**src/rtl/sync_proto_pkg.sv**
```systemverilog
// Shared definitions for the Xike sync pulse-train protocol (encoder and decoder).
package sync_proto_pkg;

    // Seconds field width and default timing, in 100 MHz clock cycles.
    localparam int SYNC_SEC_W      = 12;
    localparam int SYNC_CNT_W      = 20;
    localparam int SYNC_START_MIN  = 700000;   // 7 ms
    localparam int SYNC_START_MAX  = 900000;   // 9 ms
    localparam int SYNC_BIT_MIN    = 50000;    // 0.5 ms
    localparam int SYNC_BIT_THRESH = 200000;   // 2 ms: '0' is 1 ms, '1' is 3 ms
    localparam int SYNC_BIT_MAX    = 400000;   // 4 ms
    localparam int SYNC_TIMEOUT    = 1000000;  // 10 ms low gap

    typedef enum logic [2:0] {
        IDLE,
        START_HI,
        WAIT_BIT,
        BIT_HI,
        DONE
    } sync_state_e;

endpackage

```
**src/rtl/bcs_sync_decoder_if.sv**
```systemverilog
// Pin side and decoded-result side of the sync decoder.
interface bcs_sync_decoder_if
    import sync_proto_pkg::*;
#(
    parameter int SEC_W = SYNC_SEC_W
);
    logic             sync_in;      // raw pin, asynchronous
    logic [31:0]      frame_No;     // local frame counter
    logic [SEC_W-1:0] sec_out;
    logic             sec_vld;
    logic [31:0]      frame_No_at;
    logic             frame_err;
    logic             seq_err;
    logic [15:0]      ok_cnt;
    logic [15:0]      err_cnt;

    // Source of the pulse train and frame counter, consumer of results.
    modport master (
        output sync_in, frame_No,
        input  sec_out, sec_vld, frame_No_at, frame_err, seq_err, ok_cnt, err_cnt
    );

    // The decoder itself.
    modport slave (
        input  sync_in, frame_No,
        output sec_out, sec_vld, frame_No_at, frame_err, seq_err, ok_cnt, err_cnt
    );
endinterface

```
**src/rtl/sync_edge_det.sv**
```systemverilog
// Two-flop synchronizer for the sync pin plus a delay flop for edge detection.
// A pin edge shows up as a one-cycle rise/fall pulse in the third cycle.
module sync_edge_det (
    input  logic clk,
    input  logic rst,
    input  logic din_i,
    output logic rise_o,
    output logic fall_o
);
    // [0],[1] synchronizer, [2] previous synchronized level
    logic [2:0] sync_q;

    // Shift the pin through the synchronizer and delay stage.
    always_ff @(posedge clk) begin
        if (rst) begin
            sync_q <= '0;
        end else begin
            sync_q <= {sync_q[1:0], din_i};
        end
    end

    assign rise_o =  sync_q[1] & ~sync_q[2];
    assign fall_o = ~sync_q[1] &  sync_q[2];

endmodule

```
**src/rtl/bcs_sync_decoder.sv**
```systemverilog
// Sync pulse-train receiver: measures pulse/gap widths, decodes the seconds
// field MSB first, checks frame-to-frame sequence and keeps good/error counts.
module bcs_sync_decoder
    import sync_proto_pkg::*;
#(
    parameter int SEC_W      = SYNC_SEC_W,
    parameter int CNT_W      = SYNC_CNT_W,
    parameter int START_MIN  = SYNC_START_MIN,
    parameter int START_MAX  = SYNC_START_MAX,
    parameter int BIT_MIN    = SYNC_BIT_MIN,
    parameter int BIT_THRESH = SYNC_BIT_THRESH,
    parameter int BIT_MAX    = SYNC_BIT_MAX,
    parameter int TIMEOUT    = SYNC_TIMEOUT
) (
    input  logic              clk,
    input  logic              rst,
    bcs_sync_decoder_if.slave bus
);
    localparam int IDX_W = $clog2(SEC_W + 1);

    localparam logic [CNT_W-1:0] START_MIN_C  = CNT_W'(START_MIN);
    localparam logic [CNT_W-1:0] START_MAX_C  = CNT_W'(START_MAX);
    localparam logic [CNT_W-1:0] BIT_MIN_C    = CNT_W'(BIT_MIN);
    localparam logic [CNT_W-1:0] BIT_THRESH_C = CNT_W'(BIT_THRESH);
    localparam logic [CNT_W-1:0] BIT_MAX_C    = CNT_W'(BIT_MAX);
    localparam logic [CNT_W-1:0] TIMEOUT_C    = CNT_W'(TIMEOUT);
    localparam logic [IDX_W-1:0] LAST_IDX     = IDX_W'(SEC_W - 1);

    logic sync_rise;
    logic sync_fall;

    sync_state_e      state_q, state_d;
    logic [CNT_W-1:0] cnt_q;
    logic [SEC_W-1:0] shift_q;
    logic [IDX_W-1:0] bit_idx_q;
    logic [31:0]      start_fn_q;
    logic             have_prev_q;
    logic [SEC_W-1:0] last_q;
    logic [SEC_W-1:0] last_inc;

    logic [SEC_W-1:0] sec_out_q;
    logic             sec_vld_q;
    logic [31:0]      frame_no_at_q;
    logic             frame_err_q;
    logic             seq_err_q;
    logic [15:0]      ok_cnt_q;
    logic [15:0]      err_cnt_q;

    // FSM control strobes
    logic cap_fn;
    logic idx_clr;
    logic shift_en;
    logic done;
    logic err;

    sync_edge_det u_edge (
        .clk    (clk),
        .rst    (rst),
        .din_i  (bus.sync_in),
        .rise_o (sync_rise),
        .fall_o (sync_fall)
    );

    // Width of the current level; restarts on every edge, sticks at all-ones.
    always_ff @(posedge clk) begin
        if (rst) begin
            cnt_q <= '0;
        end else if (sync_rise || sync_fall) begin
            cnt_q <= '0;
        end else if (cnt_q != '1) begin
            cnt_q <= cnt_q + CNT_W'(1);
        end
    end

    // State register.
    always_ff @(posedge clk) begin
        if (rst) begin
            state_q <= IDLE;
        end else begin
            state_q <= state_d;
        end
    end

    // Next-state logic. Over-width and timeout checks take priority over a
    // coincident edge, so a fall at max+1 or a rise at TIMEOUT is an error.
    always_comb begin
        state_d = state_q;
        unique case (state_q)
            IDLE: begin
                if (sync_rise) state_d = START_HI;
            end
            START_HI: begin
                if (cnt_q > START_MAX_C) begin
                    state_d = IDLE;
                end else if (sync_fall) begin
                    state_d = (cnt_q >= START_MIN_C) ? WAIT_BIT : IDLE;
                end
            end
            WAIT_BIT: begin
                if (cnt_q == TIMEOUT_C) begin
                    state_d = IDLE;
                end else if (sync_rise) begin
                    state_d = BIT_HI;
                end
            end
            BIT_HI: begin
                if (cnt_q > BIT_MAX_C) begin
                    state_d = IDLE;
                end else if (sync_fall) begin
                    if (cnt_q < BIT_MIN_C)         state_d = IDLE;
                    else if (bit_idx_q == LAST_IDX) state_d = DONE;
                    else                            state_d = WAIT_BIT;
                end
            end
            DONE:    state_d = IDLE;
            default: state_d = IDLE;
        endcase
    end

    // Control strobes for the datapath. A short start pulse is dropped
    // silently as a glitch; only over-long pulses and timeouts raise err.
    always_comb begin
        cap_fn   = 1'b0;
        idx_clr  = 1'b0;
        shift_en = 1'b0;
        done     = 1'b0;
        err      = 1'b0;
        unique case (state_q)
            IDLE: cap_fn = sync_rise;
            START_HI: begin
                err     = cnt_q > START_MAX_C;
                idx_clr = !err && sync_fall && (cnt_q >= START_MIN_C);
            end
            WAIT_BIT: err = cnt_q == TIMEOUT_C;
            BIT_HI: begin
                err      = (cnt_q > BIT_MAX_C) || (sync_fall && (cnt_q < BIT_MIN_C));
                shift_en = !err && sync_fall;
            end
            DONE:    done = 1'b1;
            default: ;
        endcase
    end

    assign last_inc = last_q + SEC_W'(1);

    // Frame datapath: capture frame_No, shift in bits, publish on DONE.
    always_ff @(posedge clk) begin
        if (rst) begin
            shift_q       <= '0;
            bit_idx_q     <= '0;
            start_fn_q    <= '0;
            have_prev_q   <= 1'b0;
            last_q        <= '0;
            sec_out_q     <= '0;
            sec_vld_q     <= 1'b0;
            frame_no_at_q <= '0;
            frame_err_q   <= 1'b0;
            seq_err_q     <= 1'b0;
            ok_cnt_q      <= '0;
            err_cnt_q     <= '0;
        end else begin
            if (cap_fn) start_fn_q <= bus.frame_No;
            if (idx_clr) begin
                bit_idx_q <= '0;
                shift_q   <= '0;
            end
            if (shift_en) begin
                shift_q   <= {shift_q[SEC_W-2:0], (cnt_q >= BIT_THRESH_C)};
                bit_idx_q <= bit_idx_q + IDX_W'(1);
            end
            sec_vld_q   <= done;
            frame_err_q <= err;
            seq_err_q   <= done && have_prev_q && (shift_q != last_inc);
            if (done) begin
                sec_out_q     <= shift_q;
                frame_no_at_q <= start_fn_q;
                ok_cnt_q      <= ok_cnt_q + 16'd1;
                have_prev_q   <= 1'b1;
                last_q        <= shift_q;
            end
            if (err) err_cnt_q <= err_cnt_q + 16'd1;
        end
    end

    assign bus.sec_out     = sec_out_q;
    assign bus.sec_vld     = sec_vld_q;
    assign bus.frame_No_at = frame_no_at_q;
    assign bus.frame_err   = frame_err_q;
    assign bus.seq_err     = seq_err_q;
    assign bus.ok_cnt      = ok_cnt_q;
    assign bus.err_cnt     = err_cnt_q;

endmodule

```
**src/flat_wrapper.sv**
```systemverilog
// flat-port wrapper written by rule: the top's interface ports become plain ports
module bcs_sync_decoder_flat import sync_proto_pkg::*;
#(
    parameter int SEC_W      = SYNC_SEC_W,
    parameter int CNT_W      = SYNC_CNT_W,
    parameter int START_MIN  = SYNC_START_MIN,
    parameter int START_MAX  = SYNC_START_MAX,
    parameter int BIT_MIN    = SYNC_BIT_MIN,
    parameter int BIT_THRESH = SYNC_BIT_THRESH,
    parameter int BIT_MAX    = SYNC_BIT_MAX,
    parameter int TIMEOUT    = SYNC_TIMEOUT
)
  (clk, rst, bus_sync_in, bus_frame_No, bus_sec_out, bus_sec_vld, bus_frame_No_at, bus_frame_err, bus_seq_err, bus_ok_cnt, bus_err_cnt);
  bcs_sync_decoder_if #(.SEC_W(SEC_W)) bus_i ();
  input  logic clk;
  input  logic rst;
  input wire logic [$bits(bus_i.sync_in)-1:0] bus_sync_in;
  input wire logic [$bits(bus_i.frame_No)-1:0] bus_frame_No;
  output wire logic [$bits(bus_i.sec_out)-1:0] bus_sec_out;
  output wire logic [$bits(bus_i.sec_vld)-1:0] bus_sec_vld;
  output wire logic [$bits(bus_i.frame_No_at)-1:0] bus_frame_No_at;
  output wire logic [$bits(bus_i.frame_err)-1:0] bus_frame_err;
  output wire logic [$bits(bus_i.seq_err)-1:0] bus_seq_err;
  output wire logic [$bits(bus_i.ok_cnt)-1:0] bus_ok_cnt;
  output wire logic [$bits(bus_i.err_cnt)-1:0] bus_err_cnt;
  assign bus_i.sync_in = bus_sync_in;
  assign bus_i.frame_No = bus_frame_No;
  assign bus_sec_out = bus_i.sec_out;
  assign bus_sec_vld = bus_i.sec_vld;
  assign bus_frame_No_at = bus_i.frame_No_at;
  assign bus_frame_err = bus_i.frame_err;
  assign bus_seq_err = bus_i.seq_err;
  assign bus_ok_cnt = bus_i.ok_cnt;
  assign bus_err_cnt = bus_i.err_cnt;
  bcs_sync_decoder #(.SEC_W(SEC_W), .CNT_W(CNT_W), .START_MIN(START_MIN), .START_MAX(START_MAX), .BIT_MIN(BIT_MIN), .BIT_THRESH(BIT_THRESH), .BIT_MAX(BIT_MAX), .TIMEOUT(TIMEOUT)) u_core (.clk(clk), .rst(rst), .bus(bus_i));
endmodule
```
**config.mk**
```make
export PLATFORM = ihp-sg13g2
export DESIGN_NAME = bcs_sync_decoder_flat
export DESIGN_NICKNAME = d
export VERILOG_FILES = /design/src/rtl/sync_proto_pkg.sv /design/src/rtl/bcs_sync_decoder_if.sv /design/src/rtl/sync_edge_det.sv /design/src/rtl/bcs_sync_decoder.sv /design/src/flat_wrapper.sv
export SDC_FILE = /design/constraint.sdc
export NUM_CORES = 1
export LEC_CHECK = 0
export BUFFER_PORTS_ARGS = -buffer_cell sg13g2_buf_2
export CORE_ASPECT_RATIO = 2
export CORE_UTILIZATION = 61
export DETAILED_ROUTE_END_ITERATION = 12
export PLACE_DENSITY = 0.84
export SYNTH_ARGS = -nofsm -noshare
export SYNTH_HDL_FRONTEND = slang
export SYNTH_SLANG_ARGS = --single-unit
```
**constraint.sdc**
```tcl
create_clock -name clk -period 3.1 [get_ports clk]
set_input_delay 0.62 -clock clk [delete_from_list [all_inputs] [get_ports clk]]
set_output_delay 0.62 -clock clk [all_outputs]
set_load 0.05 [all_outputs]
```
==> results.yml, run 1 <==
place:
  globalplace.congestion: 0.4773
  buffer_ports.inserted: 113
  place.detailed.hpwl_um: 19810
  placement.cell_area_sq_um: 16050
grt:
  grt_first_pass_wirelength_um: 42040
  number_of_global_route_vias_before_repair: 6408
  antenna_violations_before_repair: 0
  grt_start_max_net_pins: 17
  grt-ovfl-total: 0
  grt_util_all_layers_pct: 10.14
final_layout:
  nNetsFinal: 1205
  n_antenna_cell: 0
  flow.area_growth_from_synthesis_pct: 22.63
  final_layout_size_suffix_gt1_share_pct: 15.16
  multi_input_area_sq_um: 5813
  ff_latch_area_sq_um: 7544
  n_fill_cell: 969
  most-common-layout-cells: "sg13g2_nand2_1, sg13g2_dfrbpq_1, sg13g2_tiehi, sg13g2_buf_2, sg13g2_a21oi_1"
  final_common_cell: "sg13g2_nand2_1"
  postLayoutCellArea_sq_um: 17590
floorplanning:
  initial_utilization_pct: 62.74
  floorplan.rows: 56
  boundaryPins: 114
  fp.dieArea_sq_um: 36120
  core-area_sq_um: 22860
  tap_cells: 0
  die-width_um: 143.4
  fp.dieH_um: 251.9
sta:
  fin_hold_ws_ns: 0.2576
  timing.final.max_slew_violations: 0
  post-route-period-util_pct: 58.65
  fanout_violations: 1
  final.setup_skew_ns: 0.01018
  final.setup.tns_ns: 0
  max-slew-margin-rel_pct: 77.93
  post-route-min-period_ns: 1.818
  timing_worst_slew_pin_value_ns: 0.5533
  finalHoldViolCount: 0
  finalSetupViolations: 0
  clock.fmax_ghz: 0.5500
  grt_setup_unrepaired: "false"
power:
  static-leakage-power_nw: 438.6
  vdd_drop_max_uv: 4380
  power.density_nw_per_um2: 288.4
critical_path:
  end_kind: "register"
  critPathRequiredTime_ns: 3.34
  setup.worst_path.start_class: "register"
  worstSetupPathType: "register to register"
  critical_path_arrival_ns: 2.05
  worst-path-max-fanout: 7
yosys:
  syn_inst: 866
  synth_area_leaders: "sg13g2_dfrbpq_1, sg13g2_nand2_1, sg13g2_a21oi_1"
  synth_area_per_cell_sq_um: 16.56
  synth_warnings: 1
  synth_top_cell_area_share_pct: 52.60
  yosys.area.top_type: "sg13g2_dfrbpq_1"
  synth_seq_area_share_pct: 52.60
  ys_types: 38
  synth.ff_latch_count: 154
  cell_area_after_technology_mapping_sq_um: 14340
cts:
  post-cts-setup-buffers: 0
  hold_buffers: 0
  cts_max_path_buffers: 3
  clkTransAtPathRegs_ns: 0.03
  tritoncts_clock_tree: "built"
  numClockSinks: 154
  insertion_delay_ns: 0.37
  ctsRootBufferMaster: "sg13g2_buf_8"
  cts_inserted_buffers: 49
  h-tree-depth: 5
  post_cts_resized: 0
detailed_routing:
  route.final.wire_length_um: 26850
  detail_route.vias_per_cell: 5.656
  drtAntennaViolNets: 0
  first_iter_violations: 537
  via_count: 6640
  detail_route.wl_per_cell_um: 22.87
  drc: 0
  drtPass1Iterations: 5
status:
  failed_checks: "max-fanout violations"
  run_status: "complete, but fails checks"
flow_run:
  drv.max_cap_violation_count: 0
worst_hold_path:
  timing.hold.worst.class: "register to register"
routing by layer:
layer	wire (um)	vias to the layer above	global-route usage, %
Metal3	9761	216	12.51
Metal5	5	-	0
Metal4	1246	2	0.1250
Metal2	15830	2956	29.69
Metal1	-	3466	-
metrics by stage:
stage | utilization (%) | setup slack [ns] | cells | power, mW
2_1_floorplan | - | 1.506 | 1019 | 2.838
3_3_place_gp | 70.21 | 1.368 | 1119 | 2.871
3_5_place_dp | 70.21 | 1.321 | 1119 | 2.874
4_1_cts | 76.94 | 1.323 | 1174 | 5.074
5_1_grt | 76.94 | 1.110 | 1174 | 5.187
6_report | 76.94 | 1.282 | 1174 | 5.073
state kept, by name, indices dropped and copies added (netlist names), 3 cells and up:
| register | cells |
|---|---|
| u_core.bus.frame_No_at | 32 |
| u_core.start_fn_q | 32 |
| u_core.state_q | 3 |
| u_core.bus.err_cnt | 16 |
| u_core.bit_idx_q | 4 |
| u_core.u_edge.sync_q | 3 |
| u_core.shift_q | 12 |
| u_core.last_q | 12 |
| u_core.cnt_q | 20 |
| u_core.bus.ok_cnt | 16 |
layout make-up:
class	instances	share of cell area (%)
clock inverters	6	0.1857
clock buffers	49	8.552
tie cells	154	6.354
inverters	29	0.9078
repair buffers	167	8.057
flip-flops and latches	154	42.89
multi-input cells	615	33.05
Yosys cell counts (all sizes together):
cell	number
nand2b	9
and2	15
o21ai	30
and3	10
buf	67
xnor2	22
nand4	22
mux2	14
nand2	197
a21oi	111
nor2b	22
nand3	26
or2	6
inv	29
nor2	52
xor2	21
and4	9
dfrbpq	154
or3	1
a221oi	3
nand3b	1
nor3	20
nor4	10
tiehi	1
a22oi	3
a21o	9
or4	2
cells by family after synthesis:
family / Yosys count / synth area share (%)
other: 1 / 0.05060
and+or+nand+nor: 402 / 24.12
AOI/OAI and AO/OA: 156 / 10.28
muxes: 14 / 1.771
DFF: 154 / 52.60
xor gates and xnor gates: 43 / 4.352
buffers and inverters: 96 / 6.819
worst max-delay path, stage by stage, from the launching register on:
cell             delay, ns
sg13g2_dfrbpq_1       0.20
sg13g2_buf_1          0.15
sg13g2_inv_1          0.08
sg13g2_nor4_1         0.17
sg13g2_nand4_1        0.26
sg13g2_a21oi_2        0.18
sg13g2_and3_1         0.22
sg13g2_buf_1          0.15
sg13g2_buf_1          0.15
sg13g2_nand2_1        0.08
sg13g2_o21ai_1        0.05
path summary, 6_finish.rpt:
check,to,cells after the start,start,slack (ns)
worst max-delay path,u_core.shift_q[3],10,u_core.cnt_q[7],1.28
worst max register to register,u_core.shift_q[3],10,u_core.cnt_q[7],1.28
worst min-delay path,u_core.u_edge.sync_q[1],1,u_core.u_edge.sync_q[0],0.26
worst min register to register,u_core.u_edge.sync_q[1],1,u_core.u_edge.sync_q[0],0.26
power by group:
group	switching (mW)	total, mW	internal [mW]
registers	0.0113	2.73	2.72
clock network	0.680	2.21	1.53
logic	0.0867	0.126	0.0387
No activity file was read; power rests on OpenSTA's default activity.
==> inputs of run 2 (changes only) <==
--- a/config.mk
+++ b/config.mk
@@ -5,11 +5,12 @@
 export SDC_FILE = /design/constraint.sdc
 export NUM_CORES = 1
 export LEC_CHECK = 0
+export ABC_AREA = 1
 export BUFFER_PORTS_ARGS = -buffer_cell sg13g2_buf_2
 export CORE_ASPECT_RATIO = 2
-export CORE_UTILIZATION = 61
+export CORE_UTILIZATION = 52
 export DETAILED_ROUTE_END_ITERATION = 12
-export PLACE_DENSITY = 0.84
+export PLACE_DENSITY = 0.77
 export SYNTH_ARGS = -nofsm -noshare
 export SYNTH_HDL_FRONTEND = slang
 export SYNTH_SLANG_ARGS = --single-unit
==> constraint.sdc (replaced) <==
create_clock -name clk -period 1.5 [get_ports clk]
set_input_delay 0.3 -clock clk [delete_from_list [all_inputs] [get_ports clk]]
set_output_delay 0.3 -clock clk [all_outputs]
set_load 0.05 [all_outputs]
==> results.yml, run 2 <==
floorplanning:
  core-area_sq_um: 25260
  tap_cells: 0
  boundaryPins: 114
  initial_utilization_pct: 53.30
  die-width_um: 148.8
  fp.dieH_um: 262.6
  fp.dieArea_sq_um: 39070
  floorplan.rows: 59
yosys:
  synth_top_cell_area_share_pct: 56.03
  synth.ff_latch_count: 154
  synth_area_per_cell_sq_um: 15.90
  yosys.area.top_type: "sg13g2_dfrbpq_1"
  synth_area_leaders: "sg13g2_dfrbpq_1, sg13g2_a21oi_1, sg13g2_o21ai_1"
  synth_most_common_cell: "sg13g2_dfrbpq_1"
  dominantRegCellSynth: "sg13g2_dfrbpq_1"
  ys_types: 29
  ys_top_cells_by_count: "sg13g2_dfrbpq_1, sg13g2_a21oi_1, sg13g2_nand2_1"
  cell_area_after_technology_mapping_sq_um: 13460
  synth_warnings: 1
  syn_inst: 847
  synth_seq_area_share_pct: 56.03
sta:
  clock.fmax_ghz: 0.6530
  timing_worst_slew_pin_value_ns: 0.2880
  fanout_violations: 1
  post-route-min-period_ns: 1.531
  setup_slack_ns: -0.03131
  finalSetupViolations: 6
  finalHoldViolCount: 0
  post-route-period-util_pct: 102.1
  final.setup_skew_ns: 0.02661
  fin_hold_ws_ns: 0.1168
  final.setup.tns_ns: -0.07679
  timing.final.max_slew_violations: 0
  max-slew-margin-rel_pct: 88.51
  grt_setup_unrepaired: "true"
detailed_routing:
  detail_route.vias_per_cell: 5.451
  detail_route.wl_per_cell_um: 21.72
  drtPass1Iterations: 5
  first_iter_violations: 390
  via_count: 6950
  drtAntennaViolNets: 0
  route.final.wire_length_um: 27690
  drc: 0
final_layout:
  most-common-layout-cells: "sg13g2_tiehi, sg13g2_dfrbpq_1, sg13g2_buf_2, sg13g2_a21oi_1, sg13g2_buf_1"
  nNetsFinal: 1302
  n_antenna_cell: 0
  final_common_cell: "sg13g2_tiehi"
  flow.area_growth_from_synthesis_pct: 36.33
  final_layout_size_suffix_gt1_share_pct: 21.49
  n_fill_cell: 1146
cts:
  ctsRootBufferMaster: "sg13g2_buf_8"
  h-tree-depth: 5
  numClockSinks: 154
  insertion_delay_ns: 0.38
  tritoncts_clock_tree: "built"
  cts_max_path_buffers: 3
  cts_inserted_buffers: 49
  clkTransAtPathRegs_ns: 0.03
power:
  p_comb_share_pct: 4.1
  power.net_switching_mw: 1.738
  p_total_mw: 10.80
  pwr-share-clk_pct: 42.8
  power_switching_share_pct: 16.10
  p_int_mw: 9.061
  vdd_drop_max_uv: 8388
  static-leakage-power_nw: 553.7
  power_frac_seq_pct: 53.2
  power.density_nw_per_um2: 588.3
critical_path:
  end_kind: "register"
  setup.worst_path.start_class: "register"
  worst-path-max-fanout: 4
  worstSetupPathType: "register to register"
  critPathRequiredTime_ns: 1.76
  critical_path_arrival_ns: 1.79
place:
  place.detailed.hpwl_um: 20150
  preCtsSetupSlack_ns: -0.05918
  buffer_ports.inserted: 113
  globalplace.congestion: 0.4818
status:
  run_status: "complete, but fails checks"
  failed_checks: "max-fanout violations, negative setup slack"
grt:
  metal2_usage_pct: 27.63
  grt-ovfl-total: 0
  grt_first_pass_wirelength_um: 42740
  antenna_violations_before_repair: 0
  grt_start_max_net_pins: 17
  metal3_usage_pct: 11.53
  grt_util_all_layers_pct: 9.453
  number_of_global_route_vias_before_repair: 6468
  top_usage_layer: "Metal2"
  groute.layer.metal4.usage_pct: 0.3436
flow_run:
  drv.max_cap_violation_count: 0
worst_hold_path:
  timing.hold.worst.class: "input pin to register"
## run 2: kinds of logic (layout without fill, tap and decap cells)
group	after synthesis	count (layout)	synth area share, %
AND/OR/NAND/NOR	276	276	17.14
AO/OA/AOI/OAI	234	234	15.81
flip-flops	154	154	56.03
buffers and inverters	142	417	6.657
XOR/XNOR	40	40	4.312
other	1	154	0.05390
## run 2: layer usage
layer	wire [um]	part of all wire [%]
Metal2	16450	59
Metal3	9859	36
Metal4	1387	5.0
Metal5	0	0
## run 2: worst paths after layout
| kind | from | endpoint | slack [ns] | depth (start not counted) |
|---|---|---|---|---|
| max | u_core.cnt_q[2] | u_core.cnt_q[18] | -0.03 | 12 |
| min | bus_sync_in | u_core.u_edge.sync_q[0] | 0.12 | 2 |
| max reg2reg | u_core.cnt_q[2] | u_core.cnt_q[18] | -0.03 | 12 |
| min reg2reg | u_core.u_edge.sync_q[0] | u_core.u_edge.sync_q[1] | 0.26 | 1 |
## run 2: final cells by class
class	count	area, sq um	area share (%)
multi-input cells	550	5233	28.51
repair buffers	265	2346	12.78
inverters	93	513.5	2.797
tie cells	154	1118	6.089
clock buffers	53	1533	8.352
flip-flops and latches	154	7581	41.30
clock inverters	6	32.66	0.1779
## run 2: power by group through the flow
stage	Clock [mW]	Combinational, mW	Sequential (mW)
2_1_floorplan	0	0.264	5.78
6_report	4.62	0.437	5.74
5_1_grt	4.87	0.492	5.74
3_5_place_dp	0	0.386	5.78
3_3_place_gp	0	0.376	5.78
4_1_cts	4.66	0.396	5.74
## run 2: stage by stage
stage               std cells  cell area, sq um  utilization, %
finish                   1275             18360           72.66
global route             1275             18360           72.66
CTS                      1247             17840           70.60
detailed placement       1183             16200           64.13
global placement         1181             16190           64.07
floorplan                1000             14600               -
## run 2: critical path: stages (launching register included)
cell and delay, ns:
sg13g2_dfrbpq_1 0.18, sg13g2_nand3_1 0.13, sg13g2_nor2_2 0.12, sg13g2_nand2_2 0.08
sg13g2_buf_1 0.09, sg13g2_nor3_1 0.09, sg13g2_nand4_1 0.15, sg13g2_buf_2 0.13
sg13g2_nor2_2 0.09, sg13g2_nand4_1 0.15, sg13g2_buf_1 0.11, sg13g2_buf_1 0.07
sg13g2_a21oi_1 0.06
## run 2: timing repair
item,CTS,global route
pin swaps,4,24
endpoints found under the hold margin,0,0
gates resized for setup,6,70
hold buffers,0,0
setup buffers,5,30
endpoints found under the setup margin,16,59
